===== src/rtl/ifu_pkg.sv =====
// Shared types and constants for the instruction fetch unit.
package ifu_pkg;

  typedef enum logic [1:0] {
    IDLE  = 2'd0,
    RUN   = 2'd1,
    FAULT = 2'd2
  } ifu_state_e;

  localparam logic [31:0] PC_STEP      = 32'd4;
  localparam logic [31:0] DEF_RESET_PC = 32'h0000_0000;

  typedef struct packed {
    logic [31:0] pc;
    logic [31:0] inst;
  } fetch_entry_t;

endpackage


===== src/rtl/ifu_fifo.sv =====
// Prefetch FIFO with a registered head entry.
// Flush empties the queue but leaves the head register untouched.
import ifu_pkg::*;

module ifu_fifo #(
  parameter int DEPTH = 2,
  parameter int AW    = (DEPTH > 1) ? $clog2(DEPTH) : 1
) (
  input  logic          clk,
  input  logic          rst,
  input  logic          push,
  input  logic          pop,
  input  logic          flush,
  input  logic [63:0]   din,
  output logic [AW:0]   count,
  output logic [63:0]   head
);

  logic [63:0]   mem_q [DEPTH];
  logic [AW-1:0] wr_q;
  logic [AW-1:0] rd_q;
  logic [AW-1:0] rd_nxt;
  logic [AW:0]   cnt_q;
  logic [63:0]   head_q;
  logic          do_push;
  logic          do_pop;

  assign do_push = push && !flush &&
                   (cnt_q != (AW+1)'(DEPTH));
  assign do_pop  = pop && !flush &&
                   (cnt_q != '0);
  assign rd_nxt  = rd_q + AW'(1);

  always_ff @(posedge clk) begin
    if (do_push) mem_q[wr_q] <= din;
  end

  always_ff @(posedge clk or posedge rst) begin
    if (rst) begin
      wr_q  <= '0;
      rd_q  <= '0;
      cnt_q <= '0;
    end else if (flush) begin
      wr_q  <= '0;
      rd_q  <= '0;
      cnt_q <= '0;
    end else begin
      if (do_push) wr_q <= wr_q + AW'(1);
      if (do_pop)  rd_q <= rd_nxt;
      if (do_push && !do_pop)
        cnt_q <= cnt_q + (AW+1)'(1);
      else if (do_pop && !do_push)
        cnt_q <= cnt_q - (AW+1)'(1);
    end
  end

  // Head tracks the entry that will be oldest after this edge.
  always_ff @(posedge clk or posedge rst) begin
    if (rst) begin
      head_q <= '0;
    end else if (do_push &&
                 ((cnt_q == '0) ||
                  ((cnt_q == (AW+1)'(1)) && do_pop))) begin
      head_q <= din;
    end else if (do_pop &&
                 (cnt_q > (AW+1)'(1))) begin
      head_q <= mem_q[rd_nxt];
    end
  end

  assign count = cnt_q;
  assign head  = head_q;

endmodule


===== src/rtl/instruction_fetch_unit.sv =====
// IF stage: PC, fetch FSM, branch redirect and prefetch FIFO.
// Define IFU_MISALIGN_TRAP_EN to trap on misaligned branch targets.
import ifu_pkg::*;

module instruction_fetch_unit #(
  parameter logic [31:0] RESET_PC   = DEF_RESET_PC,
  parameter int          FIFO_DEPTH = 2
) (
  input  logic        clk,
  input  logic        rst,
  input  logic        fetch_en,
  output logic [31:0] inst_address,
  output logic        inst_read,
  input  logic [31:0] inst_out,
  input  logic        id_ready,
  output logic        if_valid,
  output logic [31:0] if_inst,
  output logic [31:0] if_pc,
`ifdef IFU_MISALIGN_TRAP_EN
  output logic        if_fault,
`endif
  input  logic        branch_valid,
  input  logic [31:0] branch_target
);

  localparam int AW = (FIFO_DEPTH > 1) ?
                      $clog2(FIFO_DEPTH) : 1;

  ifu_state_e   state_q;
  ifu_state_e   state_d;
  logic [31:0]  pc_q;
  logic [31:0]  pc_d;
  logic [AW:0]  count;
  logic [63:0]  head_raw;
  fetch_entry_t head;
  fetch_entry_t push_ent;
  logic         flush;
  logic         br_load;
  logic [31:0]  br_pc;

`ifdef IFU_MISALIGN_TRAP_EN
  logic misalign;
  assign misalign = branch_target[1:0] != 2'b00;
  assign flush    = branch_valid && (state_q != FAULT);
  assign br_load  = flush && !misalign;
  assign br_pc    = branch_target;
`else
  assign flush    = branch_valid;
  assign br_load  = branch_valid;
  assign br_pc    = branch_target & ~32'h3;
`endif

  always_ff @(posedge clk or posedge rst) begin
    if (rst) state_q <= IDLE;
    else     state_q <= state_d;
  end

  always_comb begin
    state_d = state_q;
    unique case (state_q)
      IDLE:    if (fetch_en)  state_d = RUN;
      RUN:     if (!fetch_en) state_d = IDLE;
`ifdef IFU_MISALIGN_TRAP_EN
      FAULT:   state_d = FAULT;
`endif
      default: state_d = IDLE;
    endcase
`ifdef IFU_MISALIGN_TRAP_EN
    if (flush && misalign) state_d = FAULT;
`endif
  end

  always_comb begin
    inst_read = (state_q == RUN) && fetch_en &&
                (count < (AW+1)'(FIFO_DEPTH));
`ifdef IFU_MISALIGN_TRAP_EN
    if_fault  = state_q == FAULT;
`endif
  end

  always_comb begin
    pc_d = pc_q;
    if (br_load)
      pc_d = br_pc;
    else if (inst_read && !flush)
      pc_d = pc_q + PC_STEP;
  end

  always_ff @(posedge clk or posedge rst) begin
    if (rst) pc_q <= RESET_PC;
    else     pc_q <= pc_d;
  end

  assign push_ent.pc   = pc_q;
  assign push_ent.inst = inst_out;

  ifu_fifo #(
    .DEPTH (FIFO_DEPTH)
  ) u_fifo (
    .clk   (clk),
    .rst   (rst),
    .push  (inst_read),
    .pop   (if_valid && id_ready),
    .flush (flush),
    .din   (push_ent),
    .count (count),
    .head  (head_raw)
  );

  assign head         = fetch_entry_t'(head_raw);
  assign inst_address = pc_q;
  assign if_valid     = count != '0;
  assign if_inst      = head.inst;
  assign if_pc        = head.pc;

endmodule

===== config.mk =====
export PLATFORM = ihp-sg13g2
export DESIGN_NAME = instruction_fetch_unit
export DESIGN_NICKNAME = d
export VERILOG_FILES = /design/src/rtl/ifu_pkg.sv /design/src/rtl/ifu_fifo.sv /design/src/rtl/instruction_fetch_unit.sv
export SDC_FILE = /design/constraint.sdc
export NUM_CORES = 1
export LEC_CHECK = 0
export BUFFER_PORTS_ARGS = -buffer_cell sg13g2_buf_4
export CORE_MARGIN = 25
export CORE_UTILIZATION = 45
export CTS_BUF_LIST = sg13g2_buf_8
export DETAILED_ROUTE_END_ITERATION = 7
export GPL_TIMING_DRIVEN = 0
export PLACE_DENSITY = 0.67
export SETUP_SLACK_MARGIN = 0.15
export SYNTH_ARGS = -nofsm -noshare
export SYNTH_HDL_FRONTEND = slang
export SYNTH_SLANG_ARGS = --single-unit
export TNS_END_PERCENT = 20

===== constraint.sdc =====
create_clock -name clk -period 5.2 [get_ports clk]
set_input_delay 0.26 -clock clk [delete_from_list [all_inputs] [get_ports clk]]
set_output_delay 0.26 -clock clk [all_outputs]
set_load 0.03 [all_outputs]

Word level (Yosys, flattened, before mapping) --
Memories as Yosys holds them, arrays and structs flattened. Index checks and enable logic that the tools add are counted.
Word-level totals: word-level logic and storage cells 60, RAM bits 128, bits in registers 102, memory bits (read-only) 0, memories 1, latch bits 0, input bits 69, output and inout port bits 98
Memories:
- u_fifo.mem_q | words 2, bits a word 64, read ports 1, clocked after Yosys merged registers in 0, write ports 1, RTL line ifu_fifo.sv:19 | logic [63:0] mem_q [DEPTH];
Operators by class: muxes and demuxes 16, div/mod/pow operators 0, reductions and logical operators 25, add/subtract/negate cells 5, equal/unequal tests 5, bitwise gates (word level) 0, order comparisons 2, $mul 0, shifts and indexed selects 0
Operators by type and width (count):
- $mux W64 | 2
- $mux W32 | 2
- $add A32 B3 Y32 const B | 1
- $logic_and A1 B1 Y1 | 12
- $mux W2 | 5
- $reduce_bool A2 Y1 | 5
- $mux W1 | 6
- $ne A2 B2 Y1 const B | 3
- $eq A2 B1 Y1 const B | 2
- $logic_not A2 Y1 | 2
- $pmux W2 S2 | 1
- $logic_not A1 Y1 | 3
- $reduce_bool A3 Y1 | 1
- $add A1 B1 Y1 const B | 2
- $add A2 B1 Y2 const B | 1
- $gt A2 B1 Y1 const B | 1
- $lt A2 B2 Y1 const B | 1
- $reduce_and A2 Y1 | 1
- $sub A2 B1 Y2 const B | 1
- $logic_or A1 B1 Y1 | 1

Longest topological paths before layout --
Gate-level depths: netlist of run 1.
word-level depth 10, mapped depth 8, mapped depth without buffers 5

Hierarchy --
From an unflattened synthesis of run 1, not the netlist that was laid out.
Unflattened totals: cells, all modules 796, area, all modules 20225.1 µm²
By module, submodules not included:
- ifu_fifo | instances 1, seq. area each 9601.8 µm², area an instance 16942.9 µm², cells an instance 584
- instruction_fetch_unit | instances 1, seq. area each 1518.7 µm², area an instance 3282.2 µm², cells an instance 212

Least setup slack after synthesis of run 1 --
OpenSTA, ideal clock, no wires.
path type reg2reg, start point register pc_q[8] (netlist: inst_address[8]), end point register pc_q[30] (netlist: inst_address[30]), arrival time 1.141 ns, data required time 5.074 ns, clock period less this slack 1.266 ns, path slack 3.934 ns, stages on the path, launching flop included 8, path through dfrbpq_1 > buf_8 > nand4_1 > or2_1 > buf_4 > nor4_2 > xnor2_1 > o21ai_1
Between the ends: word-level cells in the longest chain between the ends 3
RTL lines:
- start: declaration | RTL line instruction_fetch_unit.sv:31 | logic [31:0] pc_q;
- start signal: assignment | RTL line instruction_fetch_unit.sv:91 | else pc_q <= pc_d;
- $add A32 B3 Y32 | RTL line instruction_fetch_unit.sv:86 | pc_d = pc_q + PC_STEP;
- $mux W32 | RTL line instruction_fetch_unit.sv:85 | else if (inst_read && !flush)
- $mux W32 | RTL line instruction_fetch_unit.sv:83 | if (br_load)
Every way passes these cells. The select of a mux whose other input is x is not followed. A chain may end at the register's enable or synchronous reset.

Worst setup path in the final report of run 1 --
start point register u_fifo.cnt_q[1] (netlist: u_fifo.count[1]), end point register u_fifo.head_q[39] (netlist: u_fifo.head[39])
Between the ends: word-level cells in the longest chain between the ends 8, elaborated cells between the ends (all ways) 18
RTL lines:
- start: declaration | RTL line ifu_fifo.sv:23 | logic [AW:0] cnt_q;
- start signal: assignment | RTL line ifu_fifo.sv:51 | cnt_q <= cnt_q + (AW+1)'(1);
- start signal: assignment | RTL line ifu_fifo.sv:53 | cnt_q <= cnt_q - (AW+1)'(1);
- $reduce_bool A2 Y1 | RTL line ifu_fifo.sv:31, instruction_fetch_unit.sv:112
- $logic_and A1 B1 Y1 | RTL line instruction_fetch_unit.sv:103 | .pop (if_valid && id_ready),
- $logic_and A1 B1 Y1 (2 in a row) | RTL line ifu_fifo.sv:30 | assign do_pop = pop && !flush &&
- $logic_and A1 B1 Y1 | RTL line ifu_fifo.sv:63 | ((cnt_q == (AW+1)'(1)) && do_pop))) begin
- $logic_or A1 B1 Y1 | RTL line ifu_fifo.sv:62 | ((cnt_q == '0) ||
- $logic_and A1 B1 Y1 | RTL line ifu_fifo.sv:61 | end else if (do_push &&
- $mux W64 or $reduce_bool A2 Y1 (tied branches)
- end signal: assignment | RTL line ifu_fifo.sv:64 | head_q <= din;
- end signal: assignment | RTL line ifu_fifo.sv:67 | head_q <= mem_q[rd_nxt];
- end: declaration | RTL line ifu_fifo.sv:24 | logic [63:0] head_q;
Several ways; a longest one is shown, not always the timed one.

==> metrics.csv, run 1 <==
stage,metric,value,unit
status,run status,finished clean,
timing,worst-case clock skew,10.0,ps
grt,via count of the first global-routing pass,8517,
synthesis,Avg Inst Size Synth,19.1,sq um
timing,RSZ-0062 raised after global routing,false,
power_and_ir_drop,static leakage,1230,nW
timing,number of max-slew violations in the final report,0,
synthesis,post-synthesis sequential area ratio,0.573,
worst_setup_path,CP Class,flop to flop,
drt,number of violations reported at the end of detailed-routing iteration 0,378,
cells_and_area,nets@finish,1461,
clock_tree,TritonCTS clock tree,done,
power_and_ir_drop,Pwr Density,200,mW/mm^2
clock_tree,number of setup buffers added after CTS,0,
clock_tree,number of buffers inserted during clock tree synthesis,33,
drt,antenna-violating nets left,0,
timing,"Hold Vio Cnt, Final",0,
placed_design,input/output buffers,160,
clock_tree,number of buffers inserted for hold repair after clock tree synthesis,0,
placed_design,detailed placement HPWL,34800,um
grt,total track usage,0.0890,
synthesis,number of instances in the synthesized netlist,991,
synthesis,netlist area before placement,0.0189,sq mm
die,area of the die,0.0650,sq mm
clock_tree,Clock Tree Buf Depth,3,
synthesis,register bit count reported by yosys,221,
worst_setup_path,WP buf/inv,5,
die,effective utilization at floorplan,0.462,
placed_design,Final GP Congestion,0.534,
grt,largest net degree at the start of global routing,9,
drt,count of vias placed by the detailed router,8108,
timing,final total negative setup slack,0,ps
worst_setup_path,arrival time of the worst setup path,1980,ps
clock_tree,post-cts resize count,0,
grt,grt total ovfl,0,
timing,Max-slew headroom,0.885,
die,tapcell count,0,
clock_tree,clock tree root buffer cell,sg13g2_buf_8,
grt,first-pass GRT wire length,65900,um
die,core region area,0.0409,sq mm
worst_setup_path,top cell family by delay on the critical path,buffers and inverters,
timing,Final min period,1840,ps
timing,Worst Tran Pin Value,289,ps
timing,number of max-fanout violations in the final report,0,
synthesis,Syn. warnings,1,
drt,DRC errors left,0,
grt,initial antenna violation count,0,
placed_design,number of cells after detailed placement,1357,
power_and_ir_drop,worst IR drop on VDD,2610,uV
worst_setup_path,most prevalent standard cell on the critical path,sg13g2_buf_1,
worst_setup_path,longest individual stage delay on the worst path,270,ps
worst_setup_path,category of the worst setup path capture point,flop,
die,DIE WIDTH,255,um
timing,"Setup violations, final",0,
power_and_ir_drop,Pint,0.00373,W
run,max-cap violations,0,
power_and_ir_drop,total power draw,0.00470,W
power_and_ir_drop,net load switching power,0.000964,W
drt,router iterations before antenna repair,4,
clock_tree,clock latency of the later-clocked register in the worst-skew pair,280,ps
power_and_ir_drop,fraction of power consumed by combinational cells,0.176,
synthesis,most frequently used flop master after synthesis,sg13g2_dfrbpq_1,
die,placement row count,53,
drt,final WL,44400,um
timing,part of the cycle the worst path needs,0.354,
synthesis,number of unique standard cell types used by synthesis,30,
drt,vias per inst,5.83,
power_and_ir_drop,switching portion of total power,0.205,
clock_tree,number of levels in the clock H-tree,2,
cells_and_area,share of cells above drive strength 1,0.175,
worst_setup_path,largest fanout on the critical path,8,
power_and_ir_drop,fraction of power consumed by the clock network,0.193,
cells_and_area,P&R area growth vs syn,24.4,%
worst_setup_path,chain of cells forming the critical path,"nand3b_1, nor3_1, buf_1, buf_2, buf_1, buf_2, buf_1, o21ai_1",
power_and_ir_drop,power share of the sequential group,0.631,
drt,wire length per cell,31.9,um
worst_setup_path,required time reported for the critical path endpoint,5340,ps
clock_tree,"Clk pin slew, worst setup/hold paths",30,ps
worst_setup_path,standard cell with the maximum stage delay on the critical path,sg13g2_buf_1,
cells_and_area,non-filler instance count after layout,1391,
hold_path,worst hold path type,input pin to flop,
timing,max frequency,544,MHz
worst_setup_path,kind of start point of the critical path,flop,
clock_tree,clock net sink count,221,
die,number of primary I/O pins,167,
cells_and_area,Inserted Diodes,0,
die,Die Height,255,um
[worst min-delay path: stages]
cell,delay [ps]
sg13g2_buf_4,60
sg13g2_nand2_1,30
sg13g2_o21ai_1,30
[layout make-up]
cell class                      instances  area (sq um)
Multi-Input combinational cell        661          7130
Buffer                                100           891
Tie cell                              128           929
Timing Repair Buffer                  240          2900
Sequential cell                       221         10800
Fill cell                            2210         17400
Inverter                                7          38.1
Clock buffer                           34           802
[power by group through the flow]
| stage | combinational (W) | clock, W | sequential [W] |
|---|---|---|---|
| 6_report | 0.000828 | 0.000906 | 0.00296 |
| 3_5_place_dp | 0.000829 | 0 | 0.00298 |
| 5_1_grt | 0.000899 | 0.000964 | 0.00299 |
| 4_1_cts | 0.000836 | 0.000906 | 0.00296 |
| 2_1_floorplan | 0.000408 | 0 | 0.00306 |
| 3_3_place_gp | 0.000803 | 0 | 0.00298 |
[registers in the layout, summed over array words and instances (netlist names)]
| signal | flops |
|---|---|
| u_fifo.mem_q | 124 |
| u_fifo.head | 62 |
| u_fifo.wr_q | 1 |
| u_fifo.count | 2 |
| u_fifo.rd_q | 1 |
| inst_address | 30 |
| state_q | 1 |
[layout by cell type (no fill, tap or decap), types with 4 or more instances in the layout]
master | Yosys | routed
sg13g2_nand3_1 | 6 | 6
sg13g2_dfrbpq_1 | 221 | 221
sg13g2_xnor2_1 | 13 | 13
sg13g2_a21oi_1 | 64 | 64
sg13g2_tiehi | 1 | 124
sg13g2_nor3_1 | 8 | 8
sg13g2_xor2_1 | 20 | 20
sg13g2_o21ai_1 | 153 | 153
sg13g2_nand4_1 | 16 | 16
sg13g2_inv_1 | 7 | 7
sg13g2_tielo | 1 | 4
sg13g2_and2_1 | 4 | 4
sg13g2_buf_1 | 54 | 134
sg13g2_mux2_1 | 125 | 125
sg13g2_nand2_1 | 157 | 157
sg13g2_and4_1 | 6 | 6
sg13g2_nor2b_1 | 63 | 63
sg13g2_buf_8 | 3 | 37
sg13g2_or2_1 | 4 | 4
sg13g2_buf_4 | 7 | 167
sg13g2_nor2_1 | 8 | 8
sg13g2_buf_2 | 36 | 36
sg13g2_and3_1 | 5 | 5
[routing by layer]
| metal | vias up | global-route usage | wire, um |
|---|---|---|---|
| Metal4 | 0 | 0 | 747 |
| Metal1 | 4213 | - | - |
| Metal5 | - | 0 | 0 |
| Metal2 | 3765 | 0.223 | 23900 |
| Metal3 | 130 | 0.141 | 19800 |
[cells by family after synthesis]
group / after synthesis / share of synthesized area
AND/OR/NAND/NOR: 285 / 0.127
multiplexers: 125 / 0.120
buffers and inverters: 107 / 0.0492
flip-flops: 221 / 0.573
XOR/XNOR: 33 / 0.0254
AO/OA/AOI/OAI: 218 / 0.105
other: 2 / 0.000768
[path summary, 6_finish.rpt]
path | startpoint | depth (start not counted) | to | slack [ps]
max | u_fifo.count[1] | 8 | u_fifo.head[39] | 3360
min | branch_target[30] | 3 | inst_address[30] | 140
max reg2reg | u_fifo.count[1] | 8 | u_fifo.head[39] | 3360
min reg2reg | u_fifo.mem_q[1][51] | 1 | u_fifo.mem_q[1][51] | 320
max in group asynchronous | rst | 5 | inst_address[29] | 4070
min in group asynchronous | rst | 3 | state_q[0] | 480
[metrics by stage]
| stage | setup WS [ps] | utilization | area (sq um) | hold WS (ps) |
|---|---|---|---|---|
| global placement | 2030 | 0.542 | 22100 | 306 |
| global route | 3230 | 0.575 | 23500 | 120 |
| floorplan | 3060 | - | 19800 | 297 |
| CTS | 3360 | 0.575 | 23500 | 127 |
| detailed placement | 3170 | 0.556 | 22700 | 308 |
| finish | 3360 | 0.575 | 23500 | 142 |
[Yosys cell counts, types with 2 or more instances]
| cell type | n | share of area |
|---|---|---|
| sg13g2_xnor2_1 | 13 | 0.010 |
| sg13g2_nand3_1 | 6 | 0.0029 |
| sg13g2_nand4_1 | 16 | 0.0092 |
| sg13g2_mux2_1 | 125 | 0.12 |
| sg13g2_a21oi_1 | 64 | 0.031 |
| sg13g2_nor2b_1 | 63 | 0.030 |
| sg13g2_o21ai_1 | 153 | 0.073 |
| sg13g2_or2_1 | 4 | 0.0019 |
| sg13g2_buf_4 | 7 | 0.0054 |
| sg13g2_xor2_1 | 20 | 0.015 |
| sg13g2_buf_1 | 54 | 0.021 |
| sg13g2_and3_1 | 5 | 0.0034 |
| sg13g2_nand2_1 | 157 | 0.060 |
| sg13g2_nand3b_1 | 2 | 0.0013 |
| sg13g2_nor2_2 | 2 | 0.0012 |
| sg13g2_nor3_1 | 8 | 0.0038 |
| sg13g2_inv_1 | 7 | 0.0020 |
| sg13g2_nor2_1 | 8 | 0.0031 |
| sg13g2_and2_1 | 4 | 0.0019 |
| sg13g2_dfrbpq_1 | 221 | 0.57 |
| sg13g2_and4_1 | 6 | 0.0046 |
| sg13g2_buf_8 | 3 | 0.0037 |
| sg13g2_buf_2 | 36 | 0.017 |
Power figures use the tool's default switching activity.
==> inputs of run 2 (changes only) <==
Settings changed: PLACE_DENSITY 0.67 to 0.7.
Clock period 5.2 ns to 1.5 ns, I/O delays scaled along.
==> metrics.csv, run 2 (synthesis results as in run 1) <==
stage,metric,value,unit
status,run status,finished clean,
worst_setup_path,terminus of the critical flop-to-flop path,inst_address[19],
power_and_ir_drop,worst IR drop on VDD,21000,uV
worst_setup_path,required time reported for the critical path endpoint,1640,ps
clock_tree,Clock Tree Buf Depth,3,
die,placement row count,53,
drt,final WL,46400,um
timing,part of the cycle the worst path needs,0.896,
timing,Worst Slack Setup Final,156,ps
placed_design,input/output buffers,160,
timing,Max-slew headroom,0.891,
clock_tree,"Clk pin slew, worst setup/hold paths",30,ps
cells_and_area,number of flip-flops in the largest register,124,
worst_setup_path,category of the worst setup path capture point,flop,
worst_setup_path,Reg2Reg Setup Slack,160,ps
placed_design,detailed placement HPWL,34800,um
timing,final total negative setup slack,0,ps
timing,"Setup violations, final",0,
cells_and_area,share of cells above drive strength 1,0.221,
worst_setup_path,arrival time of the worst setup path,1480,ps
die,area of the die,0.0650,sq mm
clock_tree,clock latency of the later-clocked register in the worst-skew pair,270,ps
die,Die Height,255,um
placed_design,number of cells after detailed placement,1357,
worst_setup_path,worst reg2reg path startpoint,inst_address[14],
drt,antenna-violating nets left,0,
worst_setup_path,kind of start point of the critical path,flop,
die,DIE WIDTH,255,um
cells_and_area,Inserted Diodes,0,
cells_and_area,P&R area growth vs syn,35.8,%
grt,largest net degree at the start of global routing,9,
placed_design,placed cell area,0.0227,sq mm
drt,router iterations before antenna repair,5,
cells_and_area,nets@finish,1554,
worst_setup_path,depth of the most critical reg-to-reg path,9,
drt,number of violations reported at the end of detailed-routing iteration 0,421,
timing,RSZ-0062 raised after global routing,true,
die,core region area,0.0409,sq mm
power_and_ir_drop,static leakage,1150,nW
die,effective utilization at floorplan,0.462,
timing,number of max-slew violations in the final report,0,
cells_and_area,most frequent cells in the layout,"sg13g2_dfrbpq_1, sg13g2_buf_4, sg13g2_nand2_1",
cells_and_area,"leading cell type in the layout, fill and taps excluded",sg13g2_dfrbpq_1,
worst_setup_path,worst setup path startpoint,inst_address[14],
drt,wire length per cell,31.3,um
drt,vias per inst,5.83,
cells_and_area,final standard cell area without fillers,0.0257,sq mm
grt,first-pass GRT wire length,68400,um
clock_tree,number of buffers inserted during clock tree synthesis,33,
drt,count of vias placed by the detailed router,8657,
clock_tree,number of levels in the clock H-tree,2,
grt,via count of the first global-routing pass,9010,
worst_setup_path,CP Class,flop to flop,
placed_design,worst setup slack before clock tree synthesis,-409,ps
grt,initial antenna violation count,0,
die,tapcell count,0,
grt,grt total ovfl,0,
timing,max frequency,744,MHz
die,number of primary I/O pins,167,
worst_setup_path,worst setup path endpoint,inst_address[19],
timing,Final min period,1340,ps
power_and_ir_drop,total power draw,0.0165,W
clock_tree,clock tree root buffer cell,sg13g2_buf_8,
power_and_ir_drop,Pwr Density,644,mW/mm^2
run,max-cap violations,0,
timing,"Hold Vio Cnt, Final",0,
timing,worst-case clock skew,6.76,ps
timing,Worst Tran Pin Value,273,ps
clock_tree,TritonCTS clock tree,done,
cells_and_area,"Most flops, register",u_fifo.mem_q,
worst_setup_path,largest fanout on the critical path,8,
placed_design,Final GP Congestion,0.530,
drt,DRC errors left,0,
grt,total track usage,0.0922,
clock_tree,clock net sink count,221,
cells_and_area,non-filler instance count after layout,1484,
hold_path,worst hold path type,input pin to flop,
timing,number of max-fanout violations in the final report,0,
==> run 2: final cells by class <==
type	count	area, sq um
inverter	7	39.9
clock buffer	34	802
buffer	100	1150
tie	128	929
timing repair buffer	333	4750
multi-input combinational	661	7140
fill	2025	15200
sequential	221	10800
==> run 2: report_power, final <==
group	total (W)	internal, W	switching [W]
Combinational	0.00312	0.00168	0.00144
Clock	0.00312	0.00167	0.00145
Sequential	0.0103	0.00978	0.000504
Total	0.0165	0.0131	0.00340
==> run 2: worst min path at each step <==
stage / slack, ps / to / depth (start not counted) / from
6_report: 40 / inst_address[31] / 3 / branch_target[31]
5_1_grt: 10 / inst_address[31] / 3 / branch_target[31]
4_1_cts: 20 / inst_address[31] / 3 / branch_target[31]
3_5_place_dp: 240 / state_q[0] / 2 / fetch_en
3_3_place_gp: 240 / inst_address[26] / 3 / branch_target[26]
2_1_floorplan: 160 / state_q[0] / 1 / fetch_en
==> run 2: worst max-delay path, cell delays in order (launching register included) <==
cell,delay [ps]
sg13g2_dfrbpq_1,190
sg13g2_buf_4,120
sg13g2_and4_1,180
sg13g2_buf_8,90
sg13g2_and2_1,80
sg13g2_buf_2,90
sg13g2_buf_8,90
sg13g2_nand4_1,160
sg13g2_xor2_1,130
sg13g2_o21ai_1,90
==> run 2: per-stage QoR <==
step / util / hold WS [ps]
after floorplan: - / 158
after global placement: 0.542 / 239
after detailed placement: 0.556 / 239
after CTS: 0.612 / 18.9
after global routing: 0.628 / 13.2
final: 0.628 / 39.4
==> run 2: routing by layer <==
| layer | track usage | wire, um |
|---|---|---|
| Metal5 | 0 | 0 |
| Metal4 | 0.00167 | 1190 |
| Metal3 | 0.146 | 20600 |
| Metal2 | 0.230 | 24500 |
==> run 2: what timing repair did <==
action / CTS / global route
endpoints found under the setup margin: 202 / 191
pin swaps: 6 / 13
resized for setup: 102 / 76
hold buffers: 62 / 0
setup buffers: 11 / 20
hold endpoints to repair: 115 / 0
